**src/rtl/div_seq_ctrl.sv**
```systemverilog
// div_seq_ctrl: multi-cycle radix-2 restoring divider sequencer for DIV/DIVU.
// Holds the pipeline through stall_req while dividing, then loads quotient
// into lo and remainder into hi with a one-cycle result_valid strobe.
// Optional build macro: DIV_EARLY_OUT_EN skips the dividend's leading zeros
// so that small dividends finish sooner.
//
// state | meaning
// ------+--------------------------------------------------------------
// IDLE  | waiting for a divide; stall_req asserted on the accept cycle
// BUSY  | one restoring quotient bit per cycle, pipeline held
// DONE  | hi/lo freshly loaded, result_valid pulses unless annulled
module div_seq_ctrl #(
  parameter int         DATA_WIDTH = 32,
  parameter logic [5:0] FUNCT_DIV  = 6'b011010,
  parameter logic [5:0] FUNCT_DIVU = 6'b011011
) (
  input  logic                  clk,
  input  logic                  rst_n,
  input  logic [5:0]            funct,
  input  logic                  start,
  input  logic                  annul,
  input  logic [DATA_WIDTH-1:0] operand_a,
  input  logic [DATA_WIDTH-1:0] operand_b,
  output logic                  stall_req,
  output logic                  result_valid,
  output logic [DATA_WIDTH-1:0] hi,
  output logic [DATA_WIDTH-1:0] lo
);

  localparam int CW = $clog2(DATA_WIDTH);

  typedef enum logic [1:0] {IDLE, BUSY, DONE} state_t;

  state_t                state_q, state_d;
  logic [DATA_WIDTH-1:0] rem_q, quo_q, dvs_q;
  logic [CW-1:0]         cnt_q;
  logic                  q_neg_q, r_neg_q;

  logic                  is_signed, is_div, accept, div_zero, a_zero, last;
  logic [DATA_WIDTH-1:0] abs_a, abs_b, quo_init;
  logic [CW-1:0]         cnt_init;
  logic [DATA_WIDTH:0]   r_sh;
  logic                  ge;
  logic [DATA_WIDTH-1:0] rem_nxt, quo_nxt;

`ifdef DIV_EARLY_OUT_EN
  localparam int ZW = CW + 1;
  logic [ZW-1:0] clz_a;

  function automatic logic [ZW-1:0] clz(input logic [DATA_WIDTH-1:0] v);
    clz = ZW'(DATA_WIDTH);
    for (int i = 0; i < DATA_WIDTH; i++) begin
      if (v[i]) clz = ZW'(DATA_WIDTH - 1 - i);
    end
  endfunction
`endif

  // Decode, operand magnitudes and one restoring step
  always_comb begin
    is_signed = (funct == FUNCT_DIV);
    is_div    = start & ((funct == FUNCT_DIV) | (funct == FUNCT_DIVU));
    accept    = (state_q == IDLE) & is_div & ~annul;
    div_zero  = (operand_b == '0);
    abs_a     = (is_signed & operand_a[DATA_WIDTH-1]) ? -operand_a : operand_a;
    abs_b     = (is_signed & operand_b[DATA_WIDTH-1]) ? -operand_b : operand_b;
`ifdef DIV_EARLY_OUT_EN
    clz_a     = clz(abs_a);
    a_zero    = (abs_a == '0);
    quo_init  = abs_a << clz_a;
    cnt_init  = clz_a[CW-1:0];
`else
    a_zero    = 1'b0;
    quo_init  = abs_a;
    cnt_init  = '0;
`endif
    last      = (cnt_q == CW'(DATA_WIDTH - 1));
    // Shifted partial remainder can need one extra bit before the compare
    r_sh      = {rem_q, quo_q[DATA_WIDTH-1]};
    ge        = (r_sh >= {1'b0, dvs_q});
    rem_nxt   = ge ? (r_sh[DATA_WIDTH-1:0] - dvs_q) : r_sh[DATA_WIDTH-1:0];
    quo_nxt   = {quo_q[DATA_WIDTH-2:0], ge};
  end

  // FSM state register
  always_ff @(posedge clk or negedge rst_n) begin
    if (!rst_n) state_q <= IDLE;
    else        state_q <= state_d;
  end

  // Next state, stall request and result strobe
  always_comb begin
    state_d      = state_q;
    stall_req    = 1'b0;
    result_valid = 1'b0;
    case (state_q)
      IDLE: begin
        if (accept) begin
          stall_req = 1'b1;
          state_d   = (div_zero | a_zero) ? DONE : BUSY;
        end
      end
      BUSY: begin
        stall_req = 1'b1;
        if (annul)     state_d = IDLE;
        else if (last) state_d = DONE;
      end
      DONE: begin
        result_valid = ~annul;
        state_d      = IDLE;
      end
      default: state_d = IDLE;
    endcase
  end

  // Divider datapath and hi/lo result registers
  always_ff @(posedge clk or negedge rst_n) begin
    if (!rst_n) begin
      rem_q   <= '0;
      quo_q   <= '0;
      dvs_q   <= '0;
      cnt_q   <= '0;
      q_neg_q <= 1'b0;
      r_neg_q <= 1'b0;
      hi      <= '0;
      lo      <= '0;
    end else begin
      case (state_q)
        IDLE: begin
          if (accept) begin
            rem_q   <= '0;
            quo_q   <= quo_init;
            dvs_q   <= abs_b;
            cnt_q   <= cnt_init;
            q_neg_q <= is_signed & (operand_a[DATA_WIDTH-1] ^ operand_b[DATA_WIDTH-1]);
            r_neg_q <= is_signed & operand_a[DATA_WIDTH-1];
            // Divide-by-zero takes priority so results match the plain build
            if (div_zero) begin
              lo <= '1;
              hi <= operand_a;
            end else if (a_zero) begin
              lo <= '0;
              hi <= '0;
            end
          end
        end
        BUSY: begin
          if (!annul) begin
            rem_q <= rem_nxt;
            quo_q <= quo_nxt;
            cnt_q <= cnt_q + CW'(1);
            if (last) begin
              lo <= q_neg_q ? -quo_nxt : quo_nxt;
              hi <= r_neg_q ? -rem_nxt : rem_nxt;
            end
          end
        end
        default: ;
      endcase
    end
  end

endmodule

```
**config.mk**
```make
export PLATFORM = ihp-sg13g2
export DESIGN_NAME = div_seq_ctrl
export DESIGN_NICKNAME = d
export VERILOG_FILES = /design/src/rtl/div_seq_ctrl.sv
export SDC_FILE = /design/constraint.sdc
export NUM_CORES = 1
export LEC_CHECK = 0
export ABC_AREA = 1
export BUFFER_PORTS_ARGS = -buffer_cell sg13g2_buf_1
export CAP_MARGIN = 20
export CORE_ASPECT_RATIO = 1.4
export CORE_MARGIN = 24
export CORE_UTILIZATION = 45
export DETAILED_ROUTE_END_ITERATION = 10
export PLACE_DENSITY = 0.68
export SYNTH_ARGS = -nofsm -noshare
export SYNTH_HDL_FRONTEND = slang
export SYNTH_SLANG_ARGS = --single-unit
```
**constraint.sdc**
```tcl
create_clock -name clk -period 9.65 [get_ports clk]
set_input_delay 1.93 -clock clk [delete_from_list [all_inputs] [get_ports clk]]
set_output_delay 1.93 -clock clk [all_outputs]
set_load 0.02 [all_outputs]
```
# [After elaboration in Yosys (flattened, before gate mapping)]
# Cells that the tools add are included.
[classes] order_cmp=1 mux=32 bitwise_logic=9 eq_ne=10 add_sub_neg=6 n_reduce_logical=7
[op_table] op="two-way mux 32 bit" count=17
[op_table] op="case mux 32 bit (2 select lines)" count=4
[op_table] op="negator 32 bit" count=4
[op_table] op="greater-or-equal comparator 33 x 32 -> 1 bit" count=1
[op_table] op="logical NOT 32 bit" count=1
[op_table] op="subtractor 32 bit" count=1
[op_table] op="equality test 6 x 5 -> 1 bit, second input constant" count=2
[op_table] op="two-way mux 5 bit" count=2
[op_table] op="case mux 5 bit (2 select lines)" count=1
[op_table] op="two-way mux 2 bit" count=4
[op_table] op="!= test 2 bit, second input constant" count=4
[op_table] op="bitwise AND 1 bit" count=6
[op_table] op="adder 5 x 1 -> 5 bit, second input constant" count=1
[op_table] op="equality test 5 bit, second input constant" count=1
[op_table] op="AND reduction 5 bit" count=1
[op_table] op="case mux 2 bit (2 select lines)" count=1
[op_table] op="AND reduction 2 bit" count=2
[op_table] op="!= test 3 bit, second input constant" count=1
[op_table] op="AND reduction 3 bit" count=1
[op_table] op="equality test 2 x 1 -> 1 bit, second input constant" count=1
[op_table] op="equality test 2 bit, second input constant" count=1
[op_table] op="logical NOT 2 bit" count=1
[op_table] op="two-way mux 1 bit" count=2
[op_table] op="case mux 1 bit (2 select lines)" count=1
[op_table] op="4 further kinds" count=4
[totals] inputBits=74 output_inout_bits=66 regBits=169 word_cells=74

# [Logic depth before layout (Yosys ltp)]
# Gate-level depths: netlist (run 1).
[depth] depth_word=7 depth_mapped=55 depth_no_buf=54

# [Worst setup path after synthesis (run 1)]
# No wires, ideal clock.
[synth_path] path_kind="input port to flip-flop" startpoint="in operand_b[1]" endpoint="reg lo[12]" path_slack_ns=4.521 path_buffers=2 arrival_ns=5.002 cell_stages=37 cell_sequence="inv_1 > nand3_1 > nand2b_1 > nor2_1 > inv_1 > nor3_1 > nand3b_1 > nor2_1 > inv_1 > nor3_1 > nand2b_1 > nor2_1 > inv_1 > nor2_1 > inv_1 > nor3_1 > nand2b_1 > nor2_1 > inv_1 > nor2_1 > inv_1 > nor3_1 > nand2b_1 > nor2_1 > inv_1 > nor2_1 > inv_1 > nor3_1 > nand2b_1 > nor2_1 > nand3b_1 > o21ai_1 > nand2_1 > buf_1 > buf_1 > a21o_1 > o21ai_1"
[synth_lines] element="start: declaration" line_no="23" rtl="input logic [DATA_WIDTH-1:0] operand_b,"
[synth_lines] element="end signal: assignment" line_no="152" rtl="lo <= q_neg_q ? -quo_nxt : quo_nxt;"
[synth_lines] element="end: declaration" line_no="27" rtl="output logic [DATA_WIDTH-1:0] lo"

==> metrics.cfg, run 1 <==
[outcome]
outcome=complete, but fails checks
violations=max-fanout violations

[critical_path]
max_stage_delay_ps=230
cp.arrival_ps=6420
cp_max_fo=8
worst-r2r-setup-slack_ps=4880
critPathLaunchType=primary input
required_ps=9890
r2r-end=hi[31]$_DFFE_PN0P_
r2r_start=dvs_q[0]$_DFFE_PN0P_
cp_slowest_cell=nand3b_1
endpoint_kind=register
r2r_cells=48
path_class=in2reg
path_common_cell=inv_1

[drt]
drt_iter0_markers=585
firstDrtPassIters=4
avgViaCountPerCell=6.014
drc=0
wl_per_cell_um=24.36
wl_um=44790
antenna_left=0
vias=11060

[cts]
clk_latency_ps=380
cts_made_buffers=49
cts_root_buf=buf_8
clk_path_buf_depth=3
postCtsSetupBuffers=0
hold_buffers=0
clock_sinks=169
path_clk_slew_ps=20
htreeDepth=5
cts_tree=done
ctsResizeCount=0

[logic_synthesis]
ys_seq_area_frac=0.4058
ys_ff_latch=169
synthTopCellsByArea=dfrbpq_1 41%, nor2_1 8.9%, nand2_1 7.9%
synthesis.nets=1665
syn_area_mm2=0.02040
syn_inst=1591
yosysWarnings=1
synth_cell_types=28
synth_top_area_cell=dfrbpq_1
postSynthAreaPerCell_um2=12.82
yosysTopAreaCellShare=0.4058

[worst_hold_path]
hp-start=lo[19]$_DFFE_PN0P_
min_to=lo[19]$_DFFE_PN0P_
min_path_cells=2
hold_path_class=reg2reg

[placement]
io_buffers=139
place_inst=1781
place_congestion=0.5118
dp_hpwl_um=36810

[floorplanning]
core-area_mm2=0.04411
die_width_um=228.0
num_io_pins=140
taps=0
initial_core_util=0.4625
rows=65
die_h_um=299.9
die_area_mm2=0.06837

[timing]
drv_slew=0
slew-limit-headroom=0.8467
rsz0062_at_grt=no
skew_ps=13.39
min_period_ps=6177
tightest_slew_ps=384.5
hold_viol=0
fmax_ghz=0.1619
fin_crit_sh=0.6401
setup_tns_ps=0
finalSetupViolCount=0
drv_fanout=1

[cells_and_area]
multi_input_area_mm2=0.01060
final_nets=1906
n_antenna_cell=0
area_growth_pct=14.27
seq_area_mm2=0.008279
layout_common_cells=268 x buf_1, 249 x nor2_1, 221 x nand2_1, 178 x inv_1, 169 x dfrbpq_1
instances_no_fill=1839
fill_cells=2640
layout_commonest_cell=buf_1
drive_gt1_frac=0.04731

[power_and_ir_drop]
cellLeakagePower_uw=1.396
vdd_drop_max_v=0.005329
power_density_mw_per_mm2=152.6

[global_route]
grt_max_degree=17
grt_overflow=0
grt_usage=0.08738
grt_pass1_vias=10832
grt_pass1_wl_um=69560
antenna_found_initial=0

[job]
maxCapViolCount=0

==> through the flow <==
step	total power [µW]	utilization	setup WS (ps)	hold slack [ps]	instance area, µm²
after floorplan	2443	-	4521	261.8	20400
after global placement	2813	0.4933	3201	271.0	21760
after detailed placement	2839	0.4933	3053	280.4	21760
after CTS	3574	0.5285	3452	287.2	23310
after global routing	3806	0.5285	2687	303.2	23310
final	3559	0.5285	3473	285.1	23310
==> worst max path at each step <==
| stage | startpoint | to | slack, ps | depth (start not counted) |
|---|---|---|---|---|
| after floorplan | operand_b[1] | lo[12]$_DFFE_PN0P_ | 4520 | 37 |
| after global placement | operand_b[1] | lo[21]$_DFFE_PN0P_ | 3200 | 41 |
| after detailed placement | operand_b[0] | lo[16]$_DFFE_PN0P_ | 3050 | 41 |
| after CTS | operand_b[0] | lo[16]$_DFFE_PN0P_ | 3450 | 41 |
| after global routing | operand_b[0] | lo[16]$_DFFE_PN0P_ | 2690 | 41 |
| final | operand_b[0] | lo[16]$_DFFE_PN0P_ | 3470 | 41 |
==> where the power goes <==
part | internal [µW] | switching (µW)
combinational | 466 | 881
sequential | 1360 | 122
clock | 494 | 232
total | 2320 | 1240
==> critical path: cells and delay by family <==
family          cells  cell delay, ps
compound gates      3             300
buf+inv            15            1580
simple gates       23            2590
==> final cells by class <==
type,instances,area share
Multi-Input combinational cell,1173,0.4547
Sequential cell,169,0.3551
Timing Repair Buffer,268,0.08343
Clock buffer,49,0.06452
Inverter,171,0.04008
Clock inverter,9,0.002101
==> flip-flops by register name, indices dropped and copies added, names as in the netlist <==
name     flops
state_q      2
dvs_q       32
lo          32
rem_q       32
q_neg_q      1
hi          32
r_neg_q      1
cnt_q        5
quo_q       32
==> cell families (layout without fill, tap and decap cells) <==
logic type	after synthesis	after routing	share of synthesized area
buf+inv	249	497	0.07453
xor+xnor	66	66	0.04696
simple gates	742	742	0.2982
flops	169	169	0.4058
compound gates	363	363	0.1727
mux	2	2	0.001779
==> cell usage after synthesis, drive strengths merged <==
library cell	n
nor2	252
nand2	251
inv	171
dfrbpq	169
a21oi	160
o21ai	136
buf	78
nand3	58
nor3	47
nor2b	44
xnor2	43
nand2b	31
a22oi	27
xor2	23
a21o	20
a221oi	20
nor4	18
nand4	14
nand3b	12
and2	9
and3	6
mux2	2
==> layer usage <==
layer / vias to the layer above / GRT usage / wire length, µm
Metal3: 329 / 0.1292 / 18300
Metal5: - / 0 / 14
Metal2: 4886 / 0.2216 / 23610
Metal1: 5843 / - / -
Metal4: 2 / 0.009275 / 2868
Power figures use the tool's default switching activity.
==> run 2: changes to the inputs <==
==> constraint.sdc (replaced) <==
create_clock -name clk -period 6.5 [get_ports clk]
set_input_delay 1.3 -clock clk [delete_from_list [all_inputs] [get_ports clk]]
set_output_delay 1.3 -clock clk [all_outputs]
set_load 0.02 [all_outputs]
==> run 2 against run 1 <==
Net effect: the run still ends with max-fanout violations unresolved; wire length up 0.54%; power increased by 49%; combinational power grew 49%; die area unchanged; hold slack worse by 1.6 ps; utilization is essentially flat; sequential share of layout area about the same; design area is essentially flat; highest routed layer is now Metal4.
==> metrics.cfg, run 2 (same netlist as run 1, synthesis figures left out) <==
[drt]
drc=0  ; unchanged
avgViaCountPerCell=6.080  ; was 6.014
metal2Wirelength_um=24670  ; was 23610 µm
drt_iter0_markers=564  ; was 585
routed-wl-metal3_um=18270  ; was 18300 µm
wl_metal4_um=2102  ; was 2868 µm
firstDrtPassIters=4  ; unchanged
antenna_left=0  ; unchanged
vias=11187  ; was 11060
wl_um=45040  ; was 44790 µm
wl_per_cell_um=24.48  ; was 24.36 µm

[critical_path]
endpoint_kind=register  ; unchanged
worst-path-buf-inv=15  ; unchanged
critPathLaunchType=primary input  ; unchanged
path_class=in2reg  ; unchanged
worst-r2r-setup-slack_ps=1700  ; was 4880 ps
r2r_cells=50  ; was 48
r2r_start=dvs_q[0]$_DFFE_PN0P_  ; unchanged
cp_max_fo=8  ; unchanged
required_ps=6770  ; was 9890 ps
cp.arrival_ps=5540  ; was 6420 ps
r2r-end=hi[31]$_DFFE_PN0P_  ; unchanged
cp_slowest_cell=nand3b_1  ; unchanged
max_stage_delay_ps=240  ; was 230 ps
cp_top_family=simple AND/OR/NAND/NOR gates  ; unchanged

[timing]
setup_slack_ps=1224  ; was 3473 ps
drv_fanout=1  ; unchanged
min_period_ps=5276
drv_slew=0  ; unchanged
setup_tns_ps=0  ; unchanged
slew-limit-headroom=0.8251  ; was 0.8467
hold_slack_ps=283.5  ; was 285.1 ps
tightest_slew_ps=438.6  ; was 384.5 ps
skew_ps=13.90  ; was 13.39 ps
fmax_ghz=0.1895
rsz0062_at_grt=no  ; unchanged
hold_viol=0  ; unchanged
fin_crit_sh=0.8117
finalSetupViolCount=0  ; unchanged

[global_route]
grt_max_degree=17  ; unchanged
grt_overflow=0  ; unchanged
grt_pass1_vias=10650  ; was 10832
antenna_found_initial=0  ; unchanged
grt_pass1_wl_um=69290  ; was 69560 µm
grt_usage=0.08735  ; was 0.08738

[power_and_ir_drop]
p_sw_uw=1842  ; was 1236 µW
power_frac_comb=0.381  ; was 0.379
cellLeakagePower_uw=1.394  ; was 1.396 µW
internal-power_uw=3447  ; was 2322 µW
p_sw_frac=0.3482  ; was 0.3472
vdd_drop_max_v=0.006067  ; was 0.005329 V
pwr-share-clk=0.204  ; was 0.205
power_density_mw_per_mm2=226.8  ; was 152.6 mW/mm²
power_frac_seq=0.415  ; was 0.417

[cts]
path_clk_slew_ps=20  ; about the same
clk_path_buf_depth=3  ; unchanged
htreeDepth=5  ; unchanged
clock_sinks=169  ; unchanged
cts_made_buffers=49  ; unchanged
clk_latency_ps=380  ; about the same
postCtsSetupBuffers=0  ; unchanged
ctsResizeCount=0  ; unchanged
cts_tree=done  ; unchanged
cts_root_buf=buf_8  ; unchanged
hold_buffers=0  ; unchanged

[floorplanning]
core-area_mm2=0.04411  ; unchanged
rows=65  ; unchanged
num_io_pins=140  ; unchanged
taps=0  ; unchanged
die_width_um=228.0  ; unchanged
initial_core_util=0.4625  ; unchanged
die_h_um=299.9  ; unchanged
die_area_mm2=0.06837  ; unchanged

[outcome]
outcome=complete, but fails checks  ; unchanged
violations=max-fanout violations  ; unchanged

[worst_hold_path]
min_to=lo[19]$_DFFE_PN0P_  ; unchanged
hp-start=lo[19]$_DFFE_PN0P_  ; unchanged
hold_path_class=reg2reg  ; unchanged
min_path_cells=2  ; unchanged

[cells_and_area]
layout_common_cells=267 x buf_1, 249 x nor2_1, 221 x nand2_1, 178 x inv_1, 169 x dfrbpq_1  ; was 268 x buf_1, 249 x nor2_1, 221 x nand2_1, 178 x inv_1, 169 x dfrbpq_1
multi_input_area_mm2=0.01060  ; unchanged
fill_cells=2646  ; was 2640
final_nets=1907  ; was 1906
n_antenna_cell=0  ; unchanged
instances_no_fill=1840  ; was 1839
area_growth_pct=14.33  ; was 14.27%
drive_gt1_frac=0.04837  ; was 0.04731
layout_commonest_cell=buf_1  ; unchanged
seq_area_mm2=0.008279  ; unchanged

[placement]
place_ws_ps=838.0  ; was 3053 ps
io_buffers=139  ; unchanged
place_inst=1782  ; was 1781
place_congestion=0.5086  ; was 0.5118
dp_hpwl_um=37170  ; was 36810 µm

[job]
maxCapViolCount=0  ; unchanged

## run 2: changes by cell type in the layout (fill, tap and decap cells not counted), sizes merged
| cell | delta |
|---|---|
| buf | +1 |
## run 2: worst max-delay path by stage
stage	from	end	slack, ps	depth (start not counted)
floorplan	operand_b[1]	lo[12]$_DFFE_PN0P_	2000	37
finish	operand_b[0]	lo[10]$_DFFE_PN0P_	1220	41
CTS	operand_b[1]	lo[10]$_DFFE_PN0P_	1240	41
global placement	operand_b[1]	lo[10]$_DFFE_PN0P_	960	41
detailed placement	operand_b[1]	lo[10]$_DFFE_PN0P_	840	41
global route	operand_b[1]	lo[10]$_DFFE_PN0P_	520	41
## run 2: per-layer routing
layer   vias up  part of all wire  GRT usage
Metal5        -                 0          0
Metal4        0             0.047   0.001727
Metal3      315              0.41     0.1280
Metal2     5006              0.55     0.2305
Metal1     5866                 -          -
## run 2: through the flow
step | area [µm²] | power [µW] | utilization
after floorplan | 20400 | 3626 | -
after global placement | 21770 | 4173 | 0.4936
after detailed placement | 21770 | 4217 | 0.4936
after CTS | 23320 | 5303 | 0.5288
after global routing | 23320 | 5635 | 0.5288
final | 23320 | 5291 | 0.5288
## run 2: tightest hold or removal path, stage by stage, from the launching register on
cell,delay (ps)
dfrbpq_1,170
nand2_1,40
o21ai_1,40
## run 2: final cells by class
class | count | area share
multi-input cells | 1173 | 0.4545
flip-flops and latches | 169 | 0.3550
repair buffers | 269 | 0.08386
clock buffers | 49 | 0.06449
inverters | 171 | 0.04006
clock inverters | 9 | 0.002100
## run 2: power by group through the flow
stage	Combinational, µW	Sequential [µW]	Clock [µW]
after detailed placement	2010	2210	0
after global routing	2270	2240	1130
after CTS	2020	2200	1080
after floorplan	1360	2270	0
final	2010	2200	1080
after global placement	1970	2210	0
==> run 3: changes to the inputs <==
--- a/config.mk
+++ b/config.mk
@@ -12,7 +12,7 @@
 export CORE_MARGIN = 24
 export CORE_UTILIZATION = 45
 export DETAILED_ROUTE_END_ITERATION = 10
-export PLACE_DENSITY = 0.68
+export PLACE_DENSITY = 0.7
 export SYNTH_ARGS = -nofsm -noshare
 export SYNTH_HDL_FRONTEND = slang
 export SYNTH_SLANG_ARGS = --single-unit
==> constraint.sdc (replaced) <==
create_clock -name clk -period 4.3 [get_ports clk]
set_input_delay 0.86 -clock clk [delete_from_list [all_inputs] [get_ports clk]]
set_output_delay 0.86 -clock clk [all_outputs]
set_load 0.02 [all_outputs]
==> run 3 against run 2 <==
Net effect: the run still ends with max-fanout violations unresolved; first-iteration DRC count up 9.2%; wire length up 4.6%; register-to-register slack worse by 1600 ps; combinational power up 67%; count of clock-buffer cells in the layout unchanged; die area unchanged; via count up 3.9%; critical endpoint is now hi[31]$_DFFE_PN0P_.
==> metrics.cfg, run 3 (same netlist as run 1, synthesis figures left out) <==
[outcome]
outcome=complete, but fails checks  ; unchanged
violations=max-fanout violations  ; unchanged

[power_and_ir_drop]
p_sw_frac=0.3517  ; was 0.3482
power_frac_seq=0.401  ; was 0.415
p_sw_uw=2926  ; was 1842 µW
pwr-share-clk=0.196  ; was 0.204
internal-power_uw=5393  ; was 3447 µW
power_frac_comb=0.403  ; was 0.381
power_uw=8321  ; was 5291 µW
power_density_mw_per_mm2=337.7  ; was 226.8 mW/mm²
cellLeakagePower_uw=1.323  ; was 1.394 µW
vdd_drop_max_v=0.007225  ; was 0.006067 V

[cts]
cts_tree=done  ; unchanged
clk_path_buf_depth=3  ; unchanged
clk_latency_ps=380  ; about the same
cts_made_buffers=49  ; unchanged
path_clk_slew_ps=30  ; was 20 ps
cts_root_buf=buf_8  ; unchanged
clock_sinks=169  ; unchanged
htreeDepth=5  ; unchanged
hold_buffers=0  ; unchanged

[timing]
slew-limit-headroom=0.8197  ; was 0.8251
fin_crit_sh=0.9878
skew_ps=17.55  ; was 13.90 ps
finalSetupViolCount=0  ; unchanged
fmax_ghz=0.2354
drv_slew=0  ; unchanged
min_period_ps=4248
setup_tns_ps=0  ; unchanged
tightest_slew_ps=452.1  ; was 438.6 ps
hold_viol=0  ; unchanged
drv_fanout=1  ; unchanged
rsz0062_at_grt=yes  ; was no

[critical_path]
max_stage_delay_ps=200  ; was 240 ps
endpoint_kind=register  ; unchanged
cp_top_family=buffers and inverters  ; was simple AND/OR/NAND/NOR gates
worst-path-buf-inv=26  ; was 15
path_class=reg2reg  ; was in2reg
cp_slowest_cell=dfrbpq_1  ; was nand3b_1
cp_max_fo=4  ; was 8
path_common_cell=buf_1
critPathLaunchType=register  ; was primary input
required_ps=4560  ; was 6770 ps
cp.arrival_ps=4510  ; was 5540 ps

[placement]
io_buffers=139  ; unchanged
place_congestion=0.5054  ; was 0.5086
place_inst=1863  ; was 1782
dp_hpwl_um=37840  ; was 37170 µm

[drt]
vias=11628  ; was 11187
avgViaCountPerCell=5.906  ; was 6.080
drc=0  ; unchanged
wl_metal4_um=3177  ; was 2102 µm
wl_um=47090  ; was 45040 µm
metal2Wirelength_um=25110  ; was 24670 µm
antenna_left=0  ; unchanged
drt_iter0_markers=616  ; was 564
wl_per_cell_um=23.92  ; was 24.48 µm
firstDrtPassIters=5  ; was 4
routed-wl-metal3_um=18800  ; was 18270 µm

[floorplanning]
die_width_um=228.0  ; unchanged
rows=65  ; unchanged
num_io_pins=140  ; unchanged
die_h_um=299.9  ; unchanged
core-area_mm2=0.04411  ; unchanged
die_area_mm2=0.06837  ; unchanged
initial_core_util=0.4625  ; unchanged
taps=0  ; unchanged

[global_route]
grt_use_metal4=0.005437  ; was 0.001727
grt.busiest_layer=Metal2  ; unchanged
grt_usage=0.08885  ; was 0.08735
grt_pass1_vias=10892  ; was 10650
grt_max_degree=17  ; unchanged
use_metal3=0.1293  ; was 0.1280
antenna_found_initial=0  ; unchanged
grt_overflow=0  ; unchanged
grt_pass1_wl_um=70840  ; was 69290 µm
grtUsagemetal2=0.2319  ; was 0.2305

[cells_and_area]
layout_common_cells=364 x buf_1, 240 x nor2_1, 210 x nand2_1, 178 x inv_1, 167 x dfrbpq_1  ; was 267 x buf_1, 249 x nor2_1, 221 x nand2_1, 178 x inv_1, 169 x dfrbpq_1
n_antenna_cell=0  ; unchanged
final_nets=2036  ; was 1907
layout_commonest_cell=buf_1  ; unchanged
area_growth_pct=20.79  ; was 14.33%
drive_gt1_frac=0.07770  ; was 0.04837
instances_no_fill=1969  ; was 1840

[job]
maxCapViolCount=0  ; unchanged

[worst_hold_path]
hold_path_class=reg2reg  ; unchanged

==> run 3: cell types whose count changed in the layout (fill, tap and decap cells not counted), moves of 2 or more <==
cell / previous run / this run
nor3_1: 44 / 38
dfrbpq_2: 0 / 2
buf_4: 0 / 8
nand2_1: 221 / 210
buf_2: 2 / 17
a21oi_2: 0 / 3
nor2_2: 3 / 12
dfrbpq_1: 169 / 167
nor3_2: 3 / 9
nand2_2: 30 / 41
a21oi_1: 160 / 157
nor2_1: 249 / 240
buf_8: 33 / 42
buf_1: 267 / 364
==> run 3: through the flow <==
| stage | area [µm²] | util | worst slack, ps | hold slack [ps] |
|---|---|---|---|---|
| after CTS | 24120 | 0.5467 | 4.866 | 286.5 |
| after detailed placement | 22550 | 0.5111 | -125.5 | 279.2 |
| after floorplan | 20400 | - | 241.3 | 261.8 |
| after global routing | 24640 | 0.5587 | -205.9 | 295.6 |
| final | 24640 | 0.5587 | 52.47 | 283.2 |
| after global placement | 22550 | 0.5111 | -85.69 | 274.6 |
==> run 3: worst reg2reg max path: cells and delay by family, from the launching register on <==
| kind | cells | stage delay, ps |
|---|---|---|
| buffers and inverters | 26 | 1960 |
| and+or+nand+nor | 22 | 1560 |
| AOI/OAI and AO/OA | 2 | 320 |
| DFF | 1 | 200 |
| xor gates and xnor gates | 1 | 70 |
==> run 3: routing by layer <==
metal | share of wire | vias to the layer above
Metal1 | - | 6120
Metal2 | 0.53 | 5117
Metal3 | 0.40 | 391
Metal4 | 0.067 | 0
Metal5 | 0 | -
==> run 3: worst paths after layout <==
kind                                            start              endpoint  depth (start not counted)  slack, ps
worst max-delay path            quo_q[31]$_DFFE_PN0P_    hi[31]$_DFFE_PN0P_                         51         50
worst min-delay path                lo[2]$_DFFE_PN0P_     lo[2]$_DFFE_PN0P_                          2        280
worst max register to register  quo_q[31]$_DFFE_PN0P_    hi[31]$_DFFE_PN0P_                         51         50
worst min register to register      lo[2]$_DFFE_PN0P_     lo[2]$_DFFE_PN0P_                          2        280
max in group asynchronous                       rst_n     lo[2]$_DFFE_PN0P_                          6       2330
min in group asynchronous                       rst_n  dvs_q[4]$_DFFE_PN0P_                          1        840
==> run 3: cell type report <==
| class | count | area (µm²) |
|---|---|---|
| fill | 2595 | 19460 |
| multi-input combinational | 1173 | 10740 |
| sequential | 169 | 8283 |
| timing repair buffer | 398 | 3124 |
| clock buffer | 49 | 1504 |
| inverter | 171 | 938.0 |
| clock inverter | 9 | 48.99 |
==> run 3: what timing repair did <==
item                                    CTS  global route
setup buffers                             1            47
resized for setup                         2            43
pin swaps                                 2            23
endpoints found under the setup margin    4            70
==> run 3: power groups by stage <==
stage	Clock (µW)	Combinational [µW]	Sequential [µW]
after CTS	1650	3170	3340
final	1630	3350	3330
after global placement	0	3080	3340
after floorplan	0	2050	3430
after global routing	1720	3740	3390
after detailed placement	0	3140	3350
